This design was run with modified .lib files in place of the original ASAP7 PDK's. Gate delays, capacitances and power were changed (see the excerpt below), so these are not the results of the original ASAP7. The PDK's .lef, .gds and wire RC files are unchanged.

==> src/rtl/uart_byte_send.sv <==
`default_nettype none
// ============================================================================
// Module   : uart_byte_send
// Brief    : 8-bit UART transmitter, optional parity, 1 or 2 stop bits.
// Revision : 1.0 - initial release
// ============================================================================
module uart_byte_send #(
  parameter int CLK_FREQ  = 50_000_000,
  parameter int UART_BPS  = 115200,
  parameter int PARITY    = 0,
  parameter int STOP_BITS = 1
) (
  input  logic       sys_clk,
  input  logic       sys_rst_n,
  input  logic       uart_en,
  input  logic [7:0] uart_din,
  output logic       uart_tx_busy,
  output logic       uart_txd,
  output logic       tx_done
);

  localparam int c_bps_cnt = CLK_FREQ / UART_BPS;
  localparam int c_cnt_w   = (c_bps_cnt > 2) ? $clog2(c_bps_cnt) : 1;

  localparam logic [c_cnt_w-1:0] c_cnt_last  = c_cnt_w'(c_bps_cnt - 1);
  localparam logic [2:0]         c_stop_last = 3'(STOP_BITS - 1);

  localparam logic [2:0] c_st_idle  = 3'd0;
  localparam logic [2:0] c_st_start = 3'd1;
  localparam logic [2:0] c_st_data  = 3'd2;
  localparam logic [2:0] c_st_par   = 3'd3;
  localparam logic [2:0] c_st_stop  = 3'd4;

  if (PARITY < 0 || PARITY > 2) begin : g_bad_parity
    $error("uart_byte_send: PARITY must be 0, 1 or 2");
  end
  if (STOP_BITS < 1 || STOP_BITS > 2) begin : g_bad_stop_bits
    $error("uart_byte_send: STOP_BITS must be 1 or 2");
  end

  logic                r_en_d0;
  logic                r_en_d1;
  logic                w_start_flag;
  logic [2:0]          r_state;
  logic [2:0]          w_state_nxt;
  logic [c_cnt_w-1:0]  r_clk_cnt;
  logic [c_cnt_w-1:0]  w_clk_cnt_nxt;
  logic [2:0]          r_bit_cnt;
  logic [2:0]          w_bit_cnt_nxt;
  logic [7:0]          r_data;
  logic [7:0]          w_data_nxt;
  logic                w_bit_end;
  logic                w_parity;
  logic                r_txd;
  logic                w_txd_nxt;
  logic                r_busy;
  logic                w_busy_nxt;
  logic                r_done;
  logic                w_done_nxt;

  assign w_start_flag = r_en_d0 & ~r_en_d1;
  assign w_bit_end    = (r_clk_cnt == c_cnt_last);
  // Even parity makes the total count of ones even; odd parity inverts it.
  assign w_parity     = (PARITY == 2) ? (^r_data) : ~(^r_data);

  // State register
  always_ff @(posedge sys_clk) begin
    if (!sys_rst_n) begin
      r_state <= c_st_idle;
    end else begin
      r_state <= w_state_nxt;
    end
  end

  // Next-state logic
  always_comb begin
    w_state_nxt = r_state;
    case (r_state)
      c_st_idle: begin
        if (w_start_flag) w_state_nxt = c_st_start;
      end
      c_st_start: begin
        if (w_bit_end) w_state_nxt = c_st_data;
      end
      c_st_data: begin
        if (w_bit_end && r_bit_cnt == 3'd7)
          w_state_nxt = (PARITY != 0) ? c_st_par : c_st_stop;
      end
      c_st_par: begin
        if (w_bit_end) w_state_nxt = c_st_stop;
      end
      c_st_stop: begin
        if (w_bit_end && r_bit_cnt == c_stop_last) w_state_nxt = c_st_idle;
      end
      default: w_state_nxt = c_st_idle;
    endcase
  end

  // Bit timing and data capture; bit_cnt restarts whenever the state changes.
  always_comb begin
    w_clk_cnt_nxt = r_clk_cnt + c_cnt_w'(1);
    if (r_state == c_st_idle || w_bit_end) w_clk_cnt_nxt = '0;

    w_bit_cnt_nxt = r_bit_cnt;
    if (w_state_nxt != r_state) w_bit_cnt_nxt = 3'd0;
    else if (w_bit_end)         w_bit_cnt_nxt = r_bit_cnt + 3'd1;

    w_data_nxt = r_data;
    if (r_state == c_st_idle && w_start_flag) w_data_nxt = uart_din;
  end

  // Output logic: computed from the next state so outputs leave a flop.
  always_comb begin
    w_busy_nxt = (w_state_nxt != c_st_idle);
    w_done_nxt = (r_state == c_st_stop) && (w_state_nxt == c_st_idle);
    w_txd_nxt  = 1'b1;
    case (w_state_nxt)
      c_st_start: w_txd_nxt = 1'b0;
      c_st_data:  w_txd_nxt = r_data[w_bit_cnt_nxt];
      c_st_par:   w_txd_nxt = w_parity;
      default:    w_txd_nxt = 1'b1;
    endcase
  end

  always_ff @(posedge sys_clk) begin
    if (!sys_rst_n) begin
      r_en_d0   <= 1'b0;
      r_en_d1   <= 1'b0;
      r_clk_cnt <= '0;
      r_bit_cnt <= 3'd0;
      r_data    <= 8'd0;
      r_txd     <= 1'b1;
      r_busy    <= 1'b0;
      r_done    <= 1'b0;
    end else begin
      r_en_d0   <= uart_en;
      r_en_d1   <= r_en_d0;
      r_clk_cnt <= w_clk_cnt_nxt;
      r_bit_cnt <= w_bit_cnt_nxt;
      r_data    <= w_data_nxt;
      r_txd     <= w_txd_nxt;
      r_busy    <= w_busy_nxt;
      r_done    <= w_done_nxt;
    end
  end

  assign uart_txd     = r_txd;
  assign uart_tx_busy = r_busy;
  assign tx_done      = r_done;

endmodule
`default_nettype wire

==> config.mk <==
export PLATFORM = asap7
export DESIGN_NAME = uart_byte_send
export DESIGN_NICKNAME = d
export VERILOG_FILES = /design/src/rtl/uart_byte_send.sv
export SDC_FILE = /design/constraint.sdc
export NUM_CORES = 1
export LEC_CHECK = 0
export BUFFER_PORTS_ARGS = -buffer_cell BUFx2_ASAP7_75t_R
export CAP_MARGIN = 25
export CELL_PAD_IN_SITES_DETAIL_PLACEMENT = 0
export CELL_PAD_IN_SITES_GLOBAL_PLACEMENT = 1
export CORE_UTILIZATION = 47
export CORNER = WC
export DETAILED_ROUTE_END_ITERATION = 16
export PLACE_DENSITY = 0.78
export SYNTH_ARGS = -nofsm -noshare
export SYNTH_HDL_FRONTEND = slang
export SYNTH_SLANG_ARGS = --single-unit
export WC_NLDM_LIB_FILES = /design/modified/asap7sc7p5t_AO_RVT_SS_nldm_211120.lib /design/modified/asap7sc7p5t_INVBUF_RVT_SS_nldm_220122.lib /design/modified/asap7sc7p5t_OA_RVT_SS_nldm_211120.lib /design/modified/asap7sc7p5t_SIMPLE_RVT_SS_nldm_211120.lib /design/modified/asap7sc7p5t_SEQ_RVT_SS_nldm_220123.lib
==> constraint.sdc <==
# times in ps, capacitances in fF
create_clock -name sys_clk -period 414 [get_ports sys_clk]
set_input_delay 41.4 -clock sys_clk [delete_from_list [all_inputs] [get_ports sys_clk]]
set_output_delay 41.4 -clock sys_clk [all_outputs]
set_load 2 [all_outputs]
==> asap7_excerpts/config.mk <==
# Some lines of asap7/config.mk
# A value set with ?= is a default, which the design's own settings replace.
export DONT_USE_CELLS          = *x1p*_ASAP7* *xp*_ASAP7*
export DONT_USE_CELLS          += SDF* ICG*
export MIN_ROUTING_LAYER       ?= M2
export MIN_CLK_ROUTING_LAYER   ?= M4
export MAX_ROUTING_LAYER       ?= M7
==> asap7_excerpts/tech.lef <==
# Some lines of asap7/lef/asap7_tech_1x_201209.lef
LAYER M1
  TYPE ROUTING ;
  DIRECTION VERTICAL ;
  PITCH 0.036 ;
  WIDTH 0.018 ;
END M1
LAYER M2
  TYPE ROUTING ;
  DIRECTION HORIZONTAL ;
  WIDTH 0.018 ;
  PITCH 0.045 0.036 ;
END M2
LAYER M3
  TYPE ROUTING ;
  DIRECTION VERTICAL ;
  PITCH 0.036 ;
  WIDTH 0.018 ;
END M3
LAYER M4
  TYPE ROUTING ;
  DIRECTION HORIZONTAL ;
  PITCH 0.048 ;
  WIDTH 0.024 ;
END M4
LAYER M5
  TYPE ROUTING ;
  DIRECTION VERTICAL ;
  PITCH 0.048 ;
  WIDTH 0.024 ;
END M5
LAYER M6
  TYPE ROUTING ;
  DIRECTION HORIZONTAL ;
  PITCH 0.064 ;
  WIDTH 0.032 ;
END M6
LAYER M7
  TYPE ROUTING ;
  DIRECTION VERTICAL ;
  PITCH 0.064 ;
  WIDTH 0.032 ;
  TYPE ROUTING ;
  DIRECTION VERTICAL ;
END M7
# Some lines of asap7/lef/asap7sc7p5t_28_R_1x_220121a.lef
SITE asap7sc7p5t
  CLASS CORE ;
  SIZE 0.054 BY 0.270 ;
END asap7sc7p5t
==> asap7_excerpts/setRC.tcl <==
# Some lines of asap7/setRC.tcl
# kohm/um and fF/um, for estimates until the routed wires are extracted.
set_layer_rc -layer M2 -resistance 4.62311E-02 -capacitance 1.84542E-01
set_layer_rc -layer M3 -resistance 3.63251E-02 -capacitance 1.53955E-01
set_layer_rc -layer M4 -resistance 2.03083E-02 -capacitance 1.89434E-01
set_layer_rc -layer M5 -resistance 1.93005E-02 -capacitance 1.71593E-01
set_layer_rc -layer M6 -resistance 1.18619E-02 -capacitance 1.76146E-01
set_layer_rc -layer M7 -resistance 1.25311E-02 -capacitance 1.47030E-01
set_wire_rc -signal -resistance 3.23151E-02 -capacitance 1.73323E-01
set_wire_rc -clock -resistance 5.13971E-02 -capacitance 1.44549E-01
==> asap7_excerpts/modified/cells.lib <==
/* Modified .lib (not the original ASAP7 values) */
/* An excerpt, not the whole library; the values are the modified ones that the flow read. Cells:
   for some kinds of gate, the type with the most instances after synthesis of run 1. It also covers
   part of the worst setup path after layout of run 1. Some of that path's arcs have their delay
   table, with only the index points near the path's slews and loads. Where several tables fit an
   arc's edges, the slowest sets its delay; tables that set no delay on this path are left out.
   Further tables are examples, with their first few index points only. All files have the units and
   conditions of the first. Everything else is left out. */
/* /design/modified/asap7sc7p5t_AO_RVT_SS_nldm_211120.lib (modified) */
library (asap7sc7p5t_AO_RVT_SS_nldm_211120) {
  delay_model : table_lookup;
  capacitive_load_unit (1,ff);
  leakage_power_unit : "1pW";
  time_unit : "1ps";
  voltage_unit : "1V";
  input_threshold_pct_fall : 50;
  input_threshold_pct_rise : 50;
  nom_voltage : 0.63;
  output_threshold_pct_fall : 50;
  output_threshold_pct_rise : 50;
  slew_lower_threshold_pct_fall : 10;
  slew_lower_threshold_pct_rise : 10;
  slew_upper_threshold_pct_fall : 90;
  slew_upper_threshold_pct_rise : 90;
  lu_table_template (delay_template_7x7_x1) {
    variable_1 : input_net_transition;
    variable_2 : total_output_net_capacitance;
  }
  cell (AO211x2_ASAP7_75t_R) {
    area : 0.23328;
    pin (Y) {
      direction : output;
      function : "(A1 * A2) + (B) + (C)";
      timing () {
        related_pin : "C";
        timing_sense : positive_unate;
        timing_type : combinational;
        when : "(A1 * !A2 * !B)";
        cell_rise (delay_template_7x7_x1) {
          index_1 ("5, 10");
          index_2 ("1.44, 2.88");
          values ( \
            "29.7203, 35.3094", \
            "31.2924, 36.8755" \
          );
        }
      }
    }
    pin (A1) {
      direction : input;
      capacitance : 1.05443;
      rise_capacitance : 1.0431;
      fall_capacitance : 1.05443;
    }
    pin (A2) {
      direction : input;
      capacitance : 0.992472;
      rise_capacitance : 0.986835;
      fall_capacitance : 0.992472;
    }
    pin (B) {
      direction : input;
      capacitance : 0.960002;
      rise_capacitance : 0.949391;
      fall_capacitance : 0.960002;
    }
    pin (C) {
      direction : input;
      capacitance : 1.00966;
      rise_capacitance : 1.00966;
      fall_capacitance : 1.00708;
    }
  }
  cell (AO21x1_ASAP7_75t_R) {
    area : 0.08748;
    leakage_power () {
      value : 2265.71;
    }
    pin (Y) {
      direction : output;
      function : "(A1 * A2) + (B)";
    }
    pin (A1) {
      direction : input;
      capacitance : 0.643132;
      rise_capacitance : 0.643132;
      fall_capacitance : 0.633825;
    }
    pin (A2) {
      direction : input;
      capacitance : 0.660315;
      rise_capacitance : 0.660017;
      fall_capacitance : 0.660315;
    }
    pin (B) {
      direction : input;
      capacitance : 0.661426;
      rise_capacitance : 0.656676;
      fall_capacitance : 0.661426;
    }
  }
  cell (AO31x2_ASAP7_75t_R) {
    area : 0.23328;
    pin (Y) {
      direction : output;
      function : "(A1 * A2 * A3) + (B)";
      timing () {
        related_pin : "A3";
        timing_sense : positive_unate;
        timing_type : combinational;
        cell_rise (delay_template_7x7_x1) {
          index_1 ("10, 20");
          index_2 ("1.44, 2.88");
          values ( \
            "31.2314, 36.9064", \
            "33.31, 38.9598" \
          );
        }
      }
    }
    pin (A1) {
      direction : input;
      capacitance : 1.28106;
      rise_capacitance : 1.27029;
      fall_capacitance : 1.28106;
    }
    pin (A2) {
      direction : input;
      capacitance : 1.19026;
      rise_capacitance : 1.19026;
      fall_capacitance : 1.18733;
    }
    pin (A3) {
      direction : input;
      capacitance : 1.1786;
      rise_capacitance : 1.1786;
      fall_capacitance : 1.17282;
    }
    pin (B) {
      direction : input;
      capacitance : 1.07403;
      rise_capacitance : 1.07403;
      fall_capacitance : 1.0735;
    }
  }
}
/* /design/modified/asap7sc7p5t_INVBUF_RVT_SS_nldm_220122.lib (modified) */
library (asap7sc7p5t_INVBUF_RVT_SS_nldm_211120) {
  lu_table_template (delay_template_7x7_x1) {
    variable_1 : input_net_transition;
    variable_2 : total_output_net_capacitance;
  }
  cell (BUFx3_ASAP7_75t_R) {
    area : 0.08748;
    leakage_power () {
      value : 4865.62;
    }
    pin (Y) {
      direction : output;
      function : "A";
      timing () {
        related_pin : "A";
        timing_sense : positive_unate;
        timing_type : combinational;
        cell_rise (delay_template_7x7_x1) {
          index_1 ("20, 40, 80");
          index_2 ("1.44, 2.88, 5.76, 11.52");
          values ( \
            "24.7002, 28.0982, 34.1904, 45.7007", \
            "30.8022, 34.2393, 40.3042, 51.8062", \
            "39.6309, 43.2097, 49.4348, 61.0248" \
          );
        }
      }
    }
    pin (A) {
      direction : input;
      capacitance : 0.511305;
      rise_capacitance : 0.511261;
      fall_capacitance : 0.511305;
    }
  }
  cell (INVx1_ASAP7_75t_R) {
    area : 0.04374;
    leakage_power () {
      value : 1336.53;
    }
    pin (Y) {
      direction : output;
      function : "!A";
      timing () {
        related_pin : "A";
        timing_sense : negative_unate;
        timing_type : combinational;
        cell_rise (delay_template_7x7_x1) {
          index_1 ("5, 10");
          index_2 ("0.72, 1.44, 2.88");
          values ( \
            "5.7629, 8.48151, 13.8496", \
            "6.78919, 9.52656, 14.9008" \
          );
        }
      }
    }
    pin (A) {
      direction : input;
      capacitance : 0.584554;
      rise_capacitance : 0.584554;
      fall_capacitance : 0.583893;
    }
  }
}
/* /design/modified/asap7sc7p5t_OA_RVT_SS_nldm_211120.lib (modified) */
library (asap7sc7p5t_OA_RVT_SS_nldm_211120) {
  lu_table_template (delay_template_7x7_x1) {
    variable_1 : input_net_transition;
    variable_2 : total_output_net_capacitance;
  }
  cell (OA211x2_ASAP7_75t_R) {
    area : 0.11664;
    leakage_power () {
      value : 3411.97;
    }
    pin (Y) {
      direction : output;
      function : "(A1 * B * C) + (A2 * B * C)";
      timing () {
        related_pin : "A1";
        timing_sense : positive_unate;
        timing_type : combinational;
        cell_rise (delay_template_7x7_x1) {
          index_1 ("5, 10");
          index_2 ("1.44, 2.88, 5.76");
          values ( \
            "24.2137, 28.3894, 35.3791", \
            "25.1017, 29.2671, 36.2653" \
          );
        }
      }
    }
    pin (A1) {
      direction : input;
      capacitance : 0.597324;
      rise_capacitance : 0.594071;
      fall_capacitance : 0.597324;
    }
    pin (A2) {
      direction : input;
      capacitance : 0.635452;
      rise_capacitance : 0.635452;
      fall_capacitance : 0.634858;
    }
    pin (B) {
      direction : input;
      capacitance : 0.481723;
      rise_capacitance : 0.481723;
      fall_capacitance : 0.475114;
    }
    pin (C) {
      direction : input;
      capacitance : 0.495206;
      rise_capacitance : 0.495206;
      fall_capacitance : 0.486115;
    }
  }
}
/* /design/modified/asap7sc7p5t_SIMPLE_RVT_SS_nldm_211120.lib (modified) */
library (asap7sc7p5t_SIMPLE_RVT_SS_nldm_211120) {
  lu_table_template (delay_template_7x7_x1) {
    variable_1 : input_net_transition;
    variable_2 : total_output_net_capacitance;
  }
  power_lut_template (power_template_7x7_x1) {
    variable_1 : input_transition_time;
    variable_2 : total_output_net_capacitance;
  }
  cell (AND3x1_ASAP7_75t_R) {
    area : 0.08748;
    leakage_power () {
      value : 2970.37;
    }
    pin (Y) {
      direction : output;
      function : "(A * B * C)";
    }
    pin (A) {
      direction : input;
      capacitance : 0.493801;
      rise_capacitance : 0.492341;
      fall_capacitance : 0.493801;
    }
    pin (B) {
      direction : input;
      capacitance : 0.46002;
      rise_capacitance : 0.46002;
      fall_capacitance : 0.451786;
    }
    pin (C) {
      direction : input;
      capacitance : 0.459309;
      rise_capacitance : 0.459309;
      fall_capacitance : 0.449483;
    }
  }
  cell (AND5x2_ASAP7_75t_R) {
    area : 0.2916;
    pin (Y) {
      direction : output;
      function : "(A * B * C * D * E)";
      timing () {
        related_pin : "E";
        timing_sense : positive_unate;
        timing_type : combinational;
        cell_fall (delay_template_7x7_x1) {
          index_1 ("5, 10, 20");
          index_2 ("5.76, 11.52, 23.04");
          values ( \
            "32.9617, 42.2961, 59.8856", \
            "33.9363, 43.2761, 60.872", \
            "36.0002, 45.3314, 62.9306" \
          );
        }
      }
    }
    pin (A) {
      direction : input;
      capacitance : 0.837733;
      rise_capacitance : 0.835407;
      fall_capacitance : 0.837733;
    }
    pin (B) {
      direction : input;
      capacitance : 0.796593;
      rise_capacitance : 0.796593;
      fall_capacitance : 0.768804;
    }
    pin (C) {
      direction : input;
      capacitance : 0.821083;
      rise_capacitance : 0.821083;
      fall_capacitance : 0.792723;
    }
    pin (D) {
      direction : input;
      capacitance : 0.793787;
      rise_capacitance : 0.793787;
      fall_capacitance : 0.758844;
    }
    pin (E) {
      direction : input;
      capacitance : 0.781263;
      rise_capacitance : 0.781263;
      fall_capacitance : 0.747175;
    }
  }
  cell (NAND2x1_ASAP7_75t_R) {
    area : 0.08748;
    leakage_power () {
      value : 1101.49;
    }
    pin (Y) {
      direction : output;
      function : "(!A) + (!B)";
      timing () {
        related_pin : "A";
        timing_sense : negative_unate;
        timing_type : combinational;
        cell_rise (delay_template_7x7_x1) {
          index_1 ("5, 10");
          index_2 ("0.72, 1.44");
          values ( \
            "11.0202, 14.5146", \
            "12.2307, 15.7551" \
          );
        }
      }
      internal_power () {
        related_pin : "B";
        rise_power (power_template_7x7_x1) {
          index_1 ("5, 10");
          index_2 ("0.72, 1.44");
          values ( \
            "0.185801, 0.191612", \
            "0.17817, 0.185447" \
          );
        }
      }
    }
    pin (A) {
      direction : input;
      capacitance : 1.12838;
      rise_capacitance : 1.12838;
      fall_capacitance : 1.08875;
    }
    pin (B) {
      direction : input;
      capacitance : 1.12782;
      rise_capacitance : 1.12771;
      fall_capacitance : 1.12782;
    }
  }
  cell (NOR2x1_ASAP7_75t_R) {
    area : 0.08748;
    leakage_power () {
      value : 2218.15;
    }
    pin (Y) {
      direction : output;
      function : "(!A * !B)";
      timing () {
        related_pin : "A";
        timing_sense : negative_unate;
        timing_type : combinational;
        cell_fall (delay_template_7x7_x1) {
          index_1 ("40, 80, 160");
          index_2 ("0.72, 1.44");
          values ( \
            "16.7977, 20.1249", \
            "23.1334, 27.6053", \
            "32.1761, 38.3462" \
          );
        }
      }
    }
    pin (A) {
      direction : input;
      capacitance : 0.959009;
      rise_capacitance : 0.931354;
      fall_capacitance : 0.959009;
    }
    pin (B) {
      direction : input;
      capacitance : 0.974767;
      rise_capacitance : 0.974767;
      fall_capacitance : 0.97301;
    }
  }
  cell (OR3x1_ASAP7_75t_R) {
    area : 0.08748;
    leakage_power () {
      value : 2247.25;
    }
    pin (Y) {
      direction : output;
      function : "(A) + (B) + (C)";
      timing () {
        related_pin : "A";
        timing_sense : positive_unate;
        timing_type : combinational;
        cell_rise (delay_template_7x7_x1) {
          index_1 ("5, 10, 20");
          index_2 ("0.72, 1.44");
          values ( \
            "10.973, 13.7528", \
            "11.9677, 14.7612", \
            "13.9515, 16.7302" \
          );
        }
      }
    }
    pin (A) {
      direction : input;
      capacitance : 0.505245;
      rise_capacitance : 0.505245;
      fall_capacitance : 0.504564;
    }
    pin (B) {
      direction : input;
      capacitance : 0.470031;
      rise_capacitance : 0.463964;
      fall_capacitance : 0.470031;
    }
    pin (C) {
      direction : input;
      capacitance : 0.47051;
      rise_capacitance : 0.462291;
      fall_capacitance : 0.47051;
    }
  }
  cell (XNOR2x2_ASAP7_75t_R) {
    area : 0.16038;
    leakage_power () {
      value : 6559.92;
    }
    pin (Y) {
      direction : output;
      function : "(A * B) + (!A * !B)";
      timing () {
        related_pin : "A";
        timing_sense : positive_unate;
        timing_type : combinational;
        when : "B";
        cell_rise (delay_template_7x7_x1) {
          index_1 ("5, 10, 20");
          index_2 ("1.44, 2.88");
          values ( \
            "32.8704, 38.9367", \
            "34.2346, 40.303", \
            "36.9232, 42.9805" \
          );
        }
      }
      internal_power () {
        related_pin : "B";
        when : "!A";
        rise_power (power_template_7x7_x1) {
          index_1 ("5, 10, 20");
          index_2 ("1.44, 2.88");
          values ( \
            "0.296043, 0.300266", \
            "0.293334, 0.297469", \
            "0.290662, 0.294821" \
          );
        }
      }
    }
    pin (A) {
      direction : input;
      capacitance : 1.21796;
      rise_capacitance : 1.21686;
      fall_capacitance : 1.21796;
    }
    pin (B) {
      direction : input;
      capacitance : 1.15937;
      rise_capacitance : 1.15937;
      fall_capacitance : 1.04442;
    }
  }
}
/* /design/modified/asap7sc7p5t_SEQ_RVT_SS_nldm_220123.lib (modified) */
library (asap7sc7p5t_SEQ_RVT_SS_nldm_220123) {
  lu_table_template (delay_template_7x7) {
    variable_1 : input_net_transition;
    variable_2 : total_output_net_capacitance;
  }
  power_lut_template (passive_power_template_7x1) {
    variable_1 : input_transition_time;
  }
  cell (DFFHQNx1_ASAP7_75t_R) {
    area : 0.2916;
    leakage_power () {
      value : 3998.26;
    }
    pin (QN) {
      direction : output;
      function : "IQN";
      timing () {
        related_pin : "CLK";
        timing_sense : non_unate;
        timing_type : rising_edge;
        cell_rise (delay_template_7x7) {
          index_1 ("20, 40, 80");
          index_2 ("1.44, 2.88, 5.76");
          values ( \
            "51.6674, 59.5508, 72.8538", \
            "55.9503, 63.8335, 77.1341", \
            "62.477, 70.3622, 83.664" \
          );
        }
      }
    }
    pin (CLK) {
      direction : input;
      capacitance : 0.460037;
      rise_capacitance : 0.459964;
      fall_capacitance : 0.460037;
      internal_power () {
        when : "(!D * !QN)";
        fall_power (passive_power_template_7x1) {
          index_1 ("5, 10");
          values ( \
            "0.419711, 0.417755" \
          );
        }
      }
    }
    pin (D) {
      direction : input;
      capacitance : 0.540468;
      rise_capacitance : 0.540468;
      fall_capacitance : 0.534217;
    }
    ff (IQN,IQNN) {
      clocked_on : "CLK";
      next_state : "!D";
    }
  }
}
(results with the modified .lib)
== After elaboration in Yosys (flattened, before gate mapping) ==
Cells that the tools add are included.

* Register bits: 28
* Output and inout bits: 3
* Logic and storage cells: 48

* $add $sub $neg: 2
* Magnitude comparators: 1
* Eq/ne operators: 10
* Mux-type cells: 11
* Bitwise gates (word level): 4
* Reductions and logical operators: 11

{| class="wikitable"
|+ Operators by type and width
! kind !! count
|-
| $mux 3 || 7
|-
| $pmux 3 s5 || 1
|-
| $eq 3x2->1 const B || 4
|-
| $add 9x1->9 const B || 1
|-
| $eq 9x9->1 const B || 1
|-
| $logic_not 3->1 || 3
|-
| $reduce_xor 8->1 || 1
|-
| $eq 3x1->1 const B || 2
|-
| $eq 3x3->1 const B || 2
|-
| $logic_and 1x1->1 || 4
|-
| $lt 3x4->1 const B || 1
|-
| $add 3x1->3 const B || 1
|-
| $bmux 1 s3 || 1
|-
| $ne 3x3->1 || 1
|-
| $not 1->1 || 3
|-
| $pmux 1 s3 || 1
|-
| $reduce_bool 3->1 || 1
|-
| $reduce_or 2->1 || 1
|-
| $and 1x1->1 || 1
|-
| $logic_or 1x1->1 || 1
|-
| $mux 1 || 1
|}

== Logic depth before layout (Yosys ltp) ==
Gate-level depths: netlist of run 1.

* Depth after elaboration: 9
* Depth in mapped cells: 9
* Gate-level depth less buffers: 7

== Worst setup path before layout of run 1 ==
Ideal clock, no wire load.

* Kind: register to register
* Start point: reg r_clk_cnt[7]
* End point: reg r_txd, in the netlist uart_txd
* Arrival time: 339.0 ps
* Slack: 57.1 ps
* Stages on the path, launching flop included: 8
* Buffers on the path: 0
* Path through: DFFHQNx1 -> NOR2x1 -> AND5x2 -> AO21x2 -> AOI22x1 -> AO32x1 -> AO211x2 -> AO31x2

* Word-level cells in the longest chain between the ends: 9
* Elaborated cells on any way between the ends: 17
* Those cells by class: eq/ne: 5; mux: 10; reduce/logical: 2

{| class="wikitable"
|+ Ends and longest elaborated chain
! element !! RTL line !! source
|-
| start, declared || 46 || <nowiki>logic [c_cnt_w-1:0] r_clk_cnt;</nowiki>
|-
| start signal, assigned || 138 || <nowiki>r_clk_cnt <= w_clk_cnt_nxt;</nowiki>
|-
| $eq 9x9->1 * || 62 || <nowiki>assign w_bit_end = (r_clk_cnt == c_cnt_last);</nowiki>
|-
| $logic_and 1x1->1 (on tied branches) || 93, 86 ||
|-
| $mux 3 (on tied branches) || 93, 86 ||
|-
| $pmux 3 s5 || 78 || <nowiki>case (r_state)</nowiki>
|-
| $ne 3x3->1 || 105 || <nowiki>if (w_state_nxt != r_state) w_bit_cnt_nxt = 3'd0;</nowiki>
|-
| $mux 3 || 105 ||
|-
| $bmux 1 s3 || 119 || <nowiki>c_st_data: w_txd_nxt = r_data[w_bit_cnt_nxt];</nowiki>
|-
| $mux 1 (implied by the code) || 119 ||
|-
| $pmux 1 s3 * || 117 || <nowiki>case (w_state_nxt)</nowiki>
|-
| end signal, assigned || 141 || <nowiki>r_txd <= w_txd_nxt;</nowiki>
|-
| end, declared || 54 || <nowiki>logic r_txd;</nowiki>
|}

Mark *: on every way between the ends. The rest lies on a longest branch, timed or not. The select of a mux whose other input is x is not followed.
A chain may end at the register's enable or synchronous reset.

== Worst setup path in the final report of run 1 ==
Ends and elaborated chain as after synthesis.

== Use of the excerpt's cells after synthesis of run 1 ==
{| class="wikitable"
|+ Instances and area
! cell type !! count !! area of all instances (um^2)
|-
| DFFHQNx1 || 28 || 8.165
|-
| INVx1 || 23 || 1.006
|-
| NAND2x1 || 17 || 1.487
|-
| AND3x1 || 16 || 1.400
|-
| OA211x2 || 10 || 1.166
|-
| OR3x1 || 10 || 0.875
|-
| XNOR2x2 || 9 || 1.443
|-
| AO21x1 || 4 || 0.350
|-
| NOR2x1 || 4 || 0.350
|-
| AO31x2 || 3 || 0.700
|-
| BUFx3 || 3 || 0.262
|-
| AO211x2 || 2 || 0.467
|-
| AND5x2 || 1 || 0.292
|-
| other types (19) || 44 || 4.928
|-
| total || 174 || 22.891
|}

== Worst setup path after layout of run 1, arc by arc ==
Loads are pin plus wire capacitance. Wire resistance can move a delay away from a plain table lookup.

* Kind: register to register
* Clock arrival at the launching flip-flop: 71.4 ps

{| class="wikitable"
|+ Arcs
! cell type !! timing arc !! transitions !! input wire delay (ps) !! input transition (ps) !! fanout !! load capacitance (fF) !! arc delay (ps)
|-
| DFFHQNx1 || CLK to QN || rise to rise || 0.0 || 71.9 || 4 || 3.24 || 70.6
|-
| NOR2x1 || A to Y || rise to fall || 0.2 || 40.7 || 1 || 0.80 || 17.3
|-
| AND5x2 || E to Y || fall to fall || 0.1 || 15.8 || 8 || 6.32 || 35.5
|-
| AO21x2 || A1 to Y || fall to fall || 1.1 || 26.5 || 3 || 3.45 || 49.1
|-
| AOI22x1 || A1 to Y || fall to rise || 0.2 || 27.7 || 5 || 3.15 || 38.9
|-
| BUFx3 || A to Y || rise to rise || 0.5 || 59.7 || 5 || 4.90 || 42.8
|-
| AND2x2 || B to Y || rise to rise || 0.4 || 28.3 || 1 || 1.13 || 20.9
|-
| AO211x2 || C to Y || rise to rise || 0.1 || 10.0 || 1 || 1.21 || 30.4
|-
| AO31x2 || A3 to Y || rise to rise || 0.0 || 18.6 || 1 || 0.60 || 29.7
|}

* Arrival time: 409.1 ps
* Required time: 470.4 ps
* Slack: 61.3 ps

(results with the modified .lib)
==> results of run 1 <==
[power breakdown]
group / internal (mW) / switching, mW
logic: 0.00959 / 0.00902
clock network: 0.0109 / 0.0197
registers: 0.0608 / 0.00251
[critical path: stages (launching register included)]
cell	delay (ps)
DFFHQNx1	71
NOR2x1	17
AND5x2	35
AO21x2	49
AOI22x1	39
BUFx3	43
AND2x2	21
AO211x2	30
AO31x2	30
[state kept, by name (all words and copies together), names as in the netlist]
| register | flops |
|---|---|
| r_clk_cnt | 9 |
| r_data | 8 |
| r_bit_cnt | 3 |
| r_state | 3 |
| r_en_d0 | 1 |
| r_en_d1 | 1 |
| tx_done | 1 |
| uart_tx_busy | 1 |
| uart_txd | 1 |
[layer usage]
layer  part of all wire (%)  track usage, %
M2                       42            13.3
M3                       48            11.4
M4                      7.0            1.84
M5                      1.8            1.70
M6                        0               0
M7                        0               0
[Yosys cell counts, types with 2 or more instances]
cell type  count  area share, %
INVx1         23            4.4
NOR2x1         4            1.5
AO31x2         3            3.1
AO32x1         2            1.0
XNOR2x2        9            6.3
AOI21x1        2            1.0
BUFx6f         2            1.3
NAND2x1       17            6.5
AND2x2         9            3.4
OR3x1         10            3.8
OA21x2         3            1.3
DFFHQNx1      28             36
AND4x2         3            1.5
AO21x1         4            1.5
BUFx3          3            1.1
OR2x2          3            1.1
OAI21x1        4            2.0
OR5x1          2            1.0
AO211x2        2            2.0
NAND3x1        2            1.4
AND3x1        16            6.1
XOR2x2         2            1.4
OA211x2       10            5.1
BUFx2          3           0.96
[stage by stage]
stage          hold slack, ps  utilization (%)  cell area, µm²  setup WS, ps
6_report                 7.65             54.6            25.5          61.3
3_5_place_dp             48.9             52.1            24.3          72.3
3_3_place_gp             48.4             52.1            24.3          78.3
2_1_floorplan            46.5                -            22.9          57.1
5_1_grt                  2.47             54.6            25.5          52.2
4_1_cts                  7.12             54.6            25.5          62.1
[cell families (layout without fill, tap and decap cells)]
family	count (synthesis)	in the layout	synth area share (%)
XOR/XNOR	11	11	7.71
flip-flops	28	28	35.7
AO/OA/AOI/OAI	32	32	18.2
buffers and inverters	34	52	9.68
AND/OR/NAND/NOR	69	69	28.7
[layout by cell type, fill, tap and decap left out, types with 4 or more instances in the layout]
master    instances
AND2x2            9
AND3x1           16
AO21x1            4
BUFx2            25
DFFHQNx1         28
INVx1            23
NAND2x1          17
NOR2x1            4
OA211x2          10
OAI21x1           4
OR3x1            10
XNOR2x2           9
[how the worst min path moves through the flow]
stage | end | slack (ps) | start | cells after the start
final | r_en_d0 | 8 | uart_en | 3
after global routing | r_en_d0 | 2 | uart_en | 3
after CTS | r_en_d0 | 7 | uart_en | 3
after detailed placement | r_en_d1 | 49 | r_en_d0 | 1
after global placement | r_en_d1 | 48 | r_en_d0 | 1
after floorplan | r_en_d0 | 47 | uart_en | 1
[final cells by class]
class	count	area share, %
multi-input combinational	112	49.1
inverter	24	4.18
clock buffer	4	1.89
sequential	28	32.1
tap	50	5.73
timing repair buffer	24	6.99
[timing repair]
item	in CTS	in global routing
hold buffers	9	0
setup endpoints to repair	0	0
hold endpoints to repair	9	0
==> metrics.yaml, run 1 <==
final_layout:
  diodes: 0
  drive_above_1_share_pct: 40.1
  area_delta_synth_final_pct: 11.2
  num-nets-final: 204
  fillers: 247
  seq_area_um2: 8.16
  stdcell_count: 242
  multi_input_area_um2: 12.5
timing:
  fmax_ghz: 2.83
  setup_viol: 0
  relSlewSlack_pct: 71.8
  period_share_pct: 85.2
  fin_crit_ps: 353
  fin_worst_skew_ps: 8.09
  hold_viol: 0
  tightest_slew_ps: 90.4
  drv_slew: 0
  grt_setup_unrepaired: "no"
  finalSetupTns_ps: 0
worst_setup_path:
  end_kind: "register"
  critPathRequiredTime_ps: 470
  critPathKind: "reg2reg"
  r2r-end: "uart_txd"
  reg2regPathDepth: 8
  critPathCapture: "uart_txd"
  ff2ff_setup_slack_ps: 61
  r2r_start: "r_clk_cnt[7]"
  critPathLaunchType: "register"
  crit_fanout: 8
  crit_start: "r_clk_cnt[7]"
  crit_arrival_ps: 409
place:
  hpwlAfterDp_um: 262
  placedCellCount: 229
  gp_congestion: 0.509
  port_buffers: 13
global_routing:
  grt_start_max_net_pins: 20
  gr-total-overflow: 0
  grt_pass1_vias: 1468
  grt_pass1_wl_um: 598
  track_usage_pct: 5.83
clock_network:
  htree_levels: 1
  cts_made_buffers: 3
  ctsLongestPathBuffers: 2
  cts_resized: 0
  clkSinkCount: 28
  cts_tree: "done"
  cts-root-buf: "BUFx2"
  clock_latency_ps: 71
  clkSlewWorstSetupHoldPaths_ps: 72
  postCtsSetupBuffers: 0
route:
  vias: 1475
  dr.pass1.iters: 2
  vias_per_cell: 6.10
  routed_wl_um: 342
  drc: 0
  drt_iter0_markers: 9
  wl_m2_um: 144
  wl_per_cell_um: 1.41
  detail-route-antenna-nets: 0
  dr_wl_m4_um: 24
  wl_m3_um: 165
synthesis:
  syn_avg_cell_area_um2: 0.132
  ys_warn_count: 1
  ys_ff_latch: 28
  synth.distinct_cells: 32
  synth.net_count: 185
  yosysSeqAreaShare_pct: 35.7
  synth_ff_type: "DFFHQNx1"
  synth_area_um2: 22.9
  async_flop_share_pct: 0
  netlist_instances: 174
min_path:
  hp-class: "in2reg"
floorplanning:
  rows: 25
  io-pin-count: 14
  die_area_um2: 80.6
  core_um2: 46.7
  die_y_um: 8.98
  die_x_um: 8.98
  start_util_pct: 49.1
pwr:
  vdd_drop_max_mv: 1.08
  power.density_mw_per_mm2: 4440
  power.leakage_nw: 495
  total_power_mw: 0.113
job:
  max_cap_violations: 0
outcome:
  status: "finished, final reports clean"
(Power assumes the default switching activity.)
==> run 2, diff against run 1 <==
--- a/config.mk
+++ b/config.mk
@@ -9,10 +9,11 @@
 export CAP_MARGIN = 25
 export CELL_PAD_IN_SITES_DETAIL_PLACEMENT = 0
 export CELL_PAD_IN_SITES_GLOBAL_PLACEMENT = 1
-export CORE_UTILIZATION = 47
+export CORE_UTILIZATION = 49
 export CORNER = WC
+export CTS_BUF_LIST = BUFx4_ASAP7_75t_R BUFx8_ASAP7_75t_R
 export DETAILED_ROUTE_END_ITERATION = 16
-export PLACE_DENSITY = 0.78
+export PLACE_DENSITY = 0.81
 export SYNTH_ARGS = -nofsm -noshare
 export SYNTH_HDL_FRONTEND = slang
 export SYNTH_SLANG_ARGS = --single-unit
(results with the modified .lib)
==> run 2 against run 1 <==
Hold slack worse by 4.1 ps. Final area down 2.7%. Count of clock-buffer cells in the layout down 1. Fmax down 3.1%. Sequential power about the same. Combinational power down 4%. Final cell count down 3.3%. Sequential cell count unchanged. Routed wire length up 1.2%. Critical endpoint unchanged. Highest routed layer unchanged.
==> metrics.yaml, run 2 (synthesized netlist as in run 1, its figures left out) <==
outcome:
  status: "finished, final reports clean"
worst_setup_path:
  cp_slowest_stage_delay_ps: 66  # -5 ps
  reg2regPathDepth: 7  # -1
  cp_slowest_cell: "DFFHQNx1"
  critPathTopFamily: "compound AO/OA/AOI/OAI gates"
  ff2ff_setup_slack_ps: 50  # -11 ps
  worstPathCellList: "NOR2x1 > AND5x2 > AO21x2 > AOI22x1 > AO32x1 > AO211x2 > AO31x2"
  critPathBufInv: 0  # -1
  r2r-end: "uart_txd"
  crit_fanout: 8  # unchanged
  end_kind: "register"
  crit_arrival_ps: 423  # +14 ps
  critPathLaunchType: "register"
  critPathRequiredTime_ps: 473  # +3 ps
  r2r_start: "r_clk_cnt[7]"
  critPathKind: "reg2reg"
global_routing:
  grtUsagem4_pct: 1.54  # -0.29 points
  grt_start_max_net_pins: 20  # unchanged
  grt_pass1_vias: 1369  # -6.7%
  use_m3_pct: 12.5  # +1.1 points
  use_m2_pct: 12.5  # -0.85 points
  top_usage_layer: "M3"
  gr-total-overflow: 0  # unchanged
  grt_pass1_wl_um: 587  # -1.8%
  track_usage_pct: 5.85  # +0.016 points
pwr:
  pwr-share-seq_pct: 58.3  # +2.2 points
  switching_share_pct: 28.2  # +0.53 points
  power_switching_mw: 0.0306  # -2.1%
  pwr-share-comb_pct: 16.9  # about the same
  pwr-share-clk_pct: 24.8  # -2.3 points
  power.density_mw_per_mm2: 4390  # -1.2%
  power.leakage_nw: 477  # -3.6%
  p_int_mw: 0.0775  # -4.7%
  vdd_drop_max_mv: 1.62  # +49%
floorplanning:
  rows: 25  # unchanged
  core_um2: 45.9  # -1.6%
  start_util_pct: 49.8  # +0.78 points
  die_y_um: 8.83  # -1.6%
  die_area_um2: 78.0  # -3.2%
  die_x_um: 8.83  # -1.6%
  io-pin-count: 14  # unchanged
route:
  wl_m2_um: 139  # -3.5%
  detail-route-antenna-nets: 0  # unchanged
  dr_wl_m4_um: 21  # -13%
  dr.pass1.iters: 2  # unchanged
  wl_m3_um: 177  # +7.3%
  vias_per_cell: 6.06  # -0.58%
  vias: 1418  # -3.9%
  routed_wl_um: 346  # +1.2%
  drt_iter0_markers: 24  # +15
  drc: 0  # unchanged
  wl_per_cell_um: 1.48  # +4.6%
job:
  max_cap_violations: 0  # unchanged
timing:
  finalSetupTns_ps: 0  # unchanged
  whs_ps: 3.54  # -4.10 ps
  period_share_pct: 87.9  # +2.7 points
  fin_worst_skew_ps: 4.41  # -3.68 ps
  drv_slew: 0  # unchanged
  fin_crit_ps: 364  # +11.2 ps
  relSlewSlack_pct: 70.7  # -1.0 points
  hold_viol: 0  # unchanged
  fmax_ghz: 2.75  # -3.1%
  tightest_slew_ps: 93.7  # +3.31 ps
  setup_viol: 0  # unchanged
  grt_setup_unrepaired: "no"
min_path:
  holdPathStages: 2  # -1
  holdPathEnd: "r_data[3]"
  min_from: "uart_din[3]"
  hp-class: "in2reg"
final_layout:
  num-nets-final: 196  # -3.9%
  layout.cells.most_common: "DFFHQNx1"
  drive_above_1_share_pct: 37.5  # -2.6 points
  regMostFlops: "r_clk_cnt"
  fillers: 244  # -1.2%
  diodes: 0  # unchanged
  reg_top3: "r_clk_cnt x9, r_data x8"
  area_delta_synth_final_pct: 8.15
  largest_reg_flops: 9  # unchanged
  final_cell_mix: "DFFHQNx1 (28), INVx1 (23), NAND2x1 (17)"
clock_network:
  htree_levels: 1  # unchanged
  cts_resized: 0  # unchanged
  cts_tree: "done"
  ctsLongestPathBuffers: 2  # unchanged
  clkSinkCount: 28  # unchanged
  clock_latency_ps: 72  # about the same
  cts-root-buf: "BUFx4"
  cts_made_buffers: 3  # unchanged
  clkSlewWorstSetupHoldPaths_ps: 42  # -30 ps
place:
  hpwlAfterDp_um: 264  # +0.84%
  gp_congestion: 0.497  # -2.5%
  port_buffers: 13  # unchanged
## run 2: layout make-up
class / count / area (µm²) / area share, %
multi-input combinational: 112 / 12.5 / 50.5
sequential: 28 / 8.16 / 33.0
tap: 50 / 1.46 / 5.89
timing repair buffer: 16 / 1.20 / 4.83
inverter: 24 / 1.06 / 4.30
clock buffer: 3 / 0.306 / 1.24
clock inverter: 1 / 0.0583 / 0.236
## run 2: how the worst max path moves through the flow
stage,cells after the start,endpoint,from,slack [ps]
after floorplan,7,uart_txd,r_clk_cnt[7],57
after global placement,7,uart_txd,r_clk_cnt[7],64
after detailed placement,7,uart_txd,r_clk_cnt[7],56
after CTS,7,uart_txd,r_clk_cnt[7],53
after global routing,7,uart_txd,r_clk_cnt[7],42
final,7,uart_txd,r_clk_cnt[7],50
## run 2: per-stage QoR
step | instance area, µm² | utilization, % | setup slack, ps | total power, mW | instances
final | 24.8 | 53.9 | 50.0 | 0.109 | 234
after floorplan | 22.9 | - | 57.1 | 0.0820 | 174
after global placement | 24.3 | 53.0 | 64.1 | 0.0839 | 229
after CTS | 24.8 | 53.9 | 53.0 | 0.109 | 234
after detailed placement | 24.3 | 53.0 | 56.3 | 0.0841 | 229
after global routing | 24.8 | 53.9 | 41.8 | 0.111 | 234
## run 2: power by group through the flow
stage	clock network [mW]	registers (mW)	logic (mW)
2_1_floorplan	0	0.0653	0.0168
5_1_grt	0.0287	0.0635	0.0193
6_report	0.0270	0.0633	0.0183
3_5_place_dp	0	0.0658	0.0183
4_1_cts	0.0271	0.0633	0.0185
3_3_place_gp	0	0.0658	0.0181
## run 2: per-layer routing
metal	part of all wire, %	up-vias
M5	2.0	0
M2	40	755
M3	51	52
M6	0	0
M7	0	-
M1	-	603
M4	6.1	8
## run 2: repair_timing
action	CTS	global route
setup buffers	0	0
hold endpoints to repair	1	0
hold buffers	1	0
==> run 3, diff against run 2 <==
--- a/config.mk
+++ b/config.mk
@@ -5,11 +5,12 @@
 export SDC_FILE = /design/constraint.sdc
 export NUM_CORES = 1
 export LEC_CHECK = 0
+export ABC_AREA = 1
 export BUFFER_PORTS_ARGS = -buffer_cell BUFx2_ASAP7_75t_R
 export CAP_MARGIN = 25
 export CELL_PAD_IN_SITES_DETAIL_PLACEMENT = 0
 export CELL_PAD_IN_SITES_GLOBAL_PLACEMENT = 1
-export CORE_UTILIZATION = 49
+export CORE_UTILIZATION = 48
 export CORNER = WC
 export CTS_BUF_LIST = BUFx4_ASAP7_75t_R BUFx8_ASAP7_75t_R
 export DETAILED_ROUTE_END_ITERATION = 16
(results with the modified .lib)
==> run 3 against run 2 <==
Combinational power is 4% lower. Global-route usage hardly changed. Power is 3.1% lower. Critical path type unchanged. Critical endpoint unchanged. Highest routed layer unchanged.
==> metrics.yaml, run 3 <==
clock_network:
  ctsLongestPathBuffers: 2  # unchanged
  postCtsSetupBuffers: 0  # unchanged
  clock_latency_ps: 71  # about the same
  cts-root-buf: "BUFx4"
  clkSinkCount: 28  # unchanged
  cts_tree: "done"
  htree_levels: 1  # unchanged
  cts_resized: 0  # unchanged
  cts_made_buffers: 3  # unchanged
  cts_hold_buffers: 1  # unchanged
  clkSlewWorstSetupHoldPaths_ps: 39  # -2 ps
place:
  dp_slack_ps: 88.6  # +32.3 ps
  gp_congestion: 0.483  # -2.8%
  hpwlAfterDp_um: 270  # +2.3%
  port_buffers: 13  # unchanged
synthesis:
  netlist_instances: 184  # +5.7%
  yosysSeqAreaShare_pct: 37.5  # +1.8 points
  synth_top_cell_by_area: "DFFHQNx1"
  synth_commonest_cells: "INVx1 (38), DFFHQNx1 (28), AND3x1 (19), NOR2x1 (15), OA21x2 (15)"
  syn_avg_cell_area_um2: 0.118  # -10%
  ys_top_cells_by_area: "DFFHQNx1 (38%), AND3x1 (7.6%), INVx1 (7.6%), OA21x2 (7.0%), XOR2x2 (6.6%)"
  synth_ff_type: "DFFHQNx1"
  yosysTopAreaCellShare_pct: 37.5  # +1.8 points
  ys_warn_count: 1  # unchanged
  synth.distinct_cells: 20  # -38%
  synth_area_um2: 21.8  # -4.9%
  async_flop_share_pct: 0  # unchanged
  synth.most_common_cell: "INVx1"
  ys_ff_latch: 28  # unchanged
  synth.net_count: 195  # +5.4%
timing:
  tightest_slew_ps: 86.0  # -7.67 ps
  drv_slew: 0  # unchanged
  hold_viol: 0  # unchanged
  finalWorstSetupSlack_ps: 83.7  # +33.7 ps
  relSlewSlack_pct: 73.1  # +2.4 points
  fin_crit_ps: 330  # -33.7 ps
  period_share_pct: 79.8  # -8.1 points
  finalSetupTns_ps: 0  # unchanged
  fin_worst_skew_ps: 4.36  # -0.0485 ps
  grt_setup_unrepaired: "no"
  setup_viol: 0  # unchanged
  fmax_ghz: 3.03  # +10%
floorplanning:
  die_x_um: 8.73  # -1.1%
  die_area_um2: 76.3  # -2.3%
  start_util_pct: 50.2  # +0.33 points
  core_um2: 43.4  # -5.5%
  io-pin-count: 14  # unchanged
  die_y_um: 8.73  # -1.1%
  rows: 24  # -4.0%
route:
  routed_wl_um: 341  # -1.4%
  vias_per_cell: 5.73  # -5.5%
  wl_per_cell_um: 1.39  # -6.3%
  detail-route-antenna-nets: 0  # unchanged
  drt_iter0_markers: 10  # -58%
  drc: 0  # unchanged
  vias: 1409  # -0.63%
  dr.pass1.iters: 2  # unchanged
final_layout:
  layout.cells.most_common: "INVx1"
  diodes: 0  # unchanged
  reg_top3: "r_clk_cnt x9, r_data x8"
  fin_util_pct: 55.9  # +2.0 points
  regMostFlops: "r_clk_cnt"
  num-nets-final: 211  # +7.7%
  area_delta_synth_final_pct: 11.5
  largest_reg_flops: 9  # unchanged
  drive_above_1_share_pct: 29.8  # -7.7 points
  final_cell_mix: "INVx1 (38), DFFHQNx1 (28), AND3x1 (19)"
global_routing:
  grt_start_max_net_pins: 16  # -20%
  grt_pass1_wl_um: 580  # -1.2%
  gr-total-overflow: 0  # unchanged
  track_usage_pct: 5.81  # -0.040 points
  grt_pass1_vias: 1369  # unchanged
worst_setup_path:
  crit_arrival_ps: 388  # -35 ps
  critPathLaunchType: "register"
  critPathRequiredTime_ps: 472  # -2 ps
  crit_fanout: 12  # +4
  end_kind: "register"
  ff2ff_setup_slack_ps: 84  # +34 ps
  critPathKind: "reg2reg"
pwr:
  power.leakage_nw: 483  # +1.2%
  p_int_mw: 0.0766  # -1.2%
  pwr-share-clk_pct: 23.9  # -0.9 points
  switching_share_pct: 26.8  # -1.4 points
  power.density_mw_per_mm2: 4330  # -1.2%
  vdd_drop_max_mv: 0.966  # -40%
  power_switching_mw: 0.0282  # -7.9%
  pwr-share-comb_pct: 16.6  # -0.3 points
  pwr-share-seq_pct: 59.5  # +1.2 points
outcome:
  status: "finished, final reports clean"
job:
  max_cap_violations: 0  # unchanged
min_path:
  hp-class: "in2reg"
run 3: cell types whose count changed in the layout (fill, tap and decap cells not counted), sizes merged, moves of 3 or more:
cell / before / now
OR4: 0 / 4
XOR2: 2 / 9
NAND2: 17 / 14
AO31: 3 / 0
INV: 25 / 38
NOR2: 4 / 15
AND3: 16 / 20
OA211: 10 / 2
OR2: 4 / 1
XNOR2: 9 / 0
OAI21: 4 / 8
OA21: 3 / 15
run 3: worst max-delay path, stage by stage (launching register included):
cell and delay [ps]:
DFFHQNx1 58, INVx1 19, OR3x1 30, OR3x1 52
INVx1 39, OA21x2 37, NOR3x2 22, AND2x2 22
NOR2x1 12, NOR2x1 14, OAI21x1 11
run 3: final timing paths:
kind,startpoint,endpoint,cells past startpoint
setup / recovery,r_state[2],uart_txd,10
setup reg to reg,r_state[2],uart_txd,10
hold / removal,uart_din[5],r_data[5],2
hold reg to reg,r_en_d0,r_en_d1,1
run 3: routing by layer:
| layer | track usage [%] | up-vias | share of wire (%) | routed length [µm] |
|---|---|---|---|---|
| M1 | - | 612 | - | - |
| M2 | 13.9 | 731 | 44 | 150 |
| M3 | 10.8 | 53 | 45 | 153 |
| M4 | 1.82 | 13 | 7.9 | 27 |
| M5 | 1.74 | 0 | 3.2 | 11 |
| M6 | 0 | 0 | 0 | 0 |
| M7 | 0 | - | 0 | 0 |
run 3: power groups by stage:
| stage | sequential, mW | combinational, mW | clock, mW |
|---|---|---|---|
| after detailed placement | 0.0651 | 0.0174 | 0 |
| after floorplan | 0.0649 | 0.0151 | 0 |
| after CTS | 0.0626 | 0.0176 | 0.0254 |
| final | 0.0626 | 0.0175 | 0.0251 |
| after global placement | 0.0650 | 0.0174 | 0 |
| after global routing | 0.0627 | 0.0184 | 0.0268 |
run 3: area by class of cell:
| type | instances | area (µm²) |
|---|---|---|
| fill | 238 | 19.1 |
| multi-input combinational | 115 | 11.7 |
| sequential | 28 | 8.16 |
| inverter | 38 | 1.66 |
| tap | 48 | 1.40 |
| timing repair buffer | 14 | 1.02 |
| clock buffer | 3 | 0.306 |
run 3: cell families after synthesis:
family | synth area share [%]
flip-flops | 37.5
AND/OR/NAND/NOR | 32.6
buffers and inverters | 8.64
XOR/XNOR | 6.63
AO/OA/AOI/OAI | 14.6
run 3: through the flow:
stage / power (mW) / cell area, µm² / instances / hold slack (ps)
floorplan: 0.0799 / 21.8 / 184 / 46.5
global placement: 0.0824 / 23.9 / 242 / 49.0
detailed placement: 0.0825 / 23.9 / 242 / 49.2
CTS: 0.106 / 24.3 / 246 / 5.86
global route: 0.108 / 24.3 / 246 / 3.89
finish: 0.105 / 24.3 / 246 / 5.54
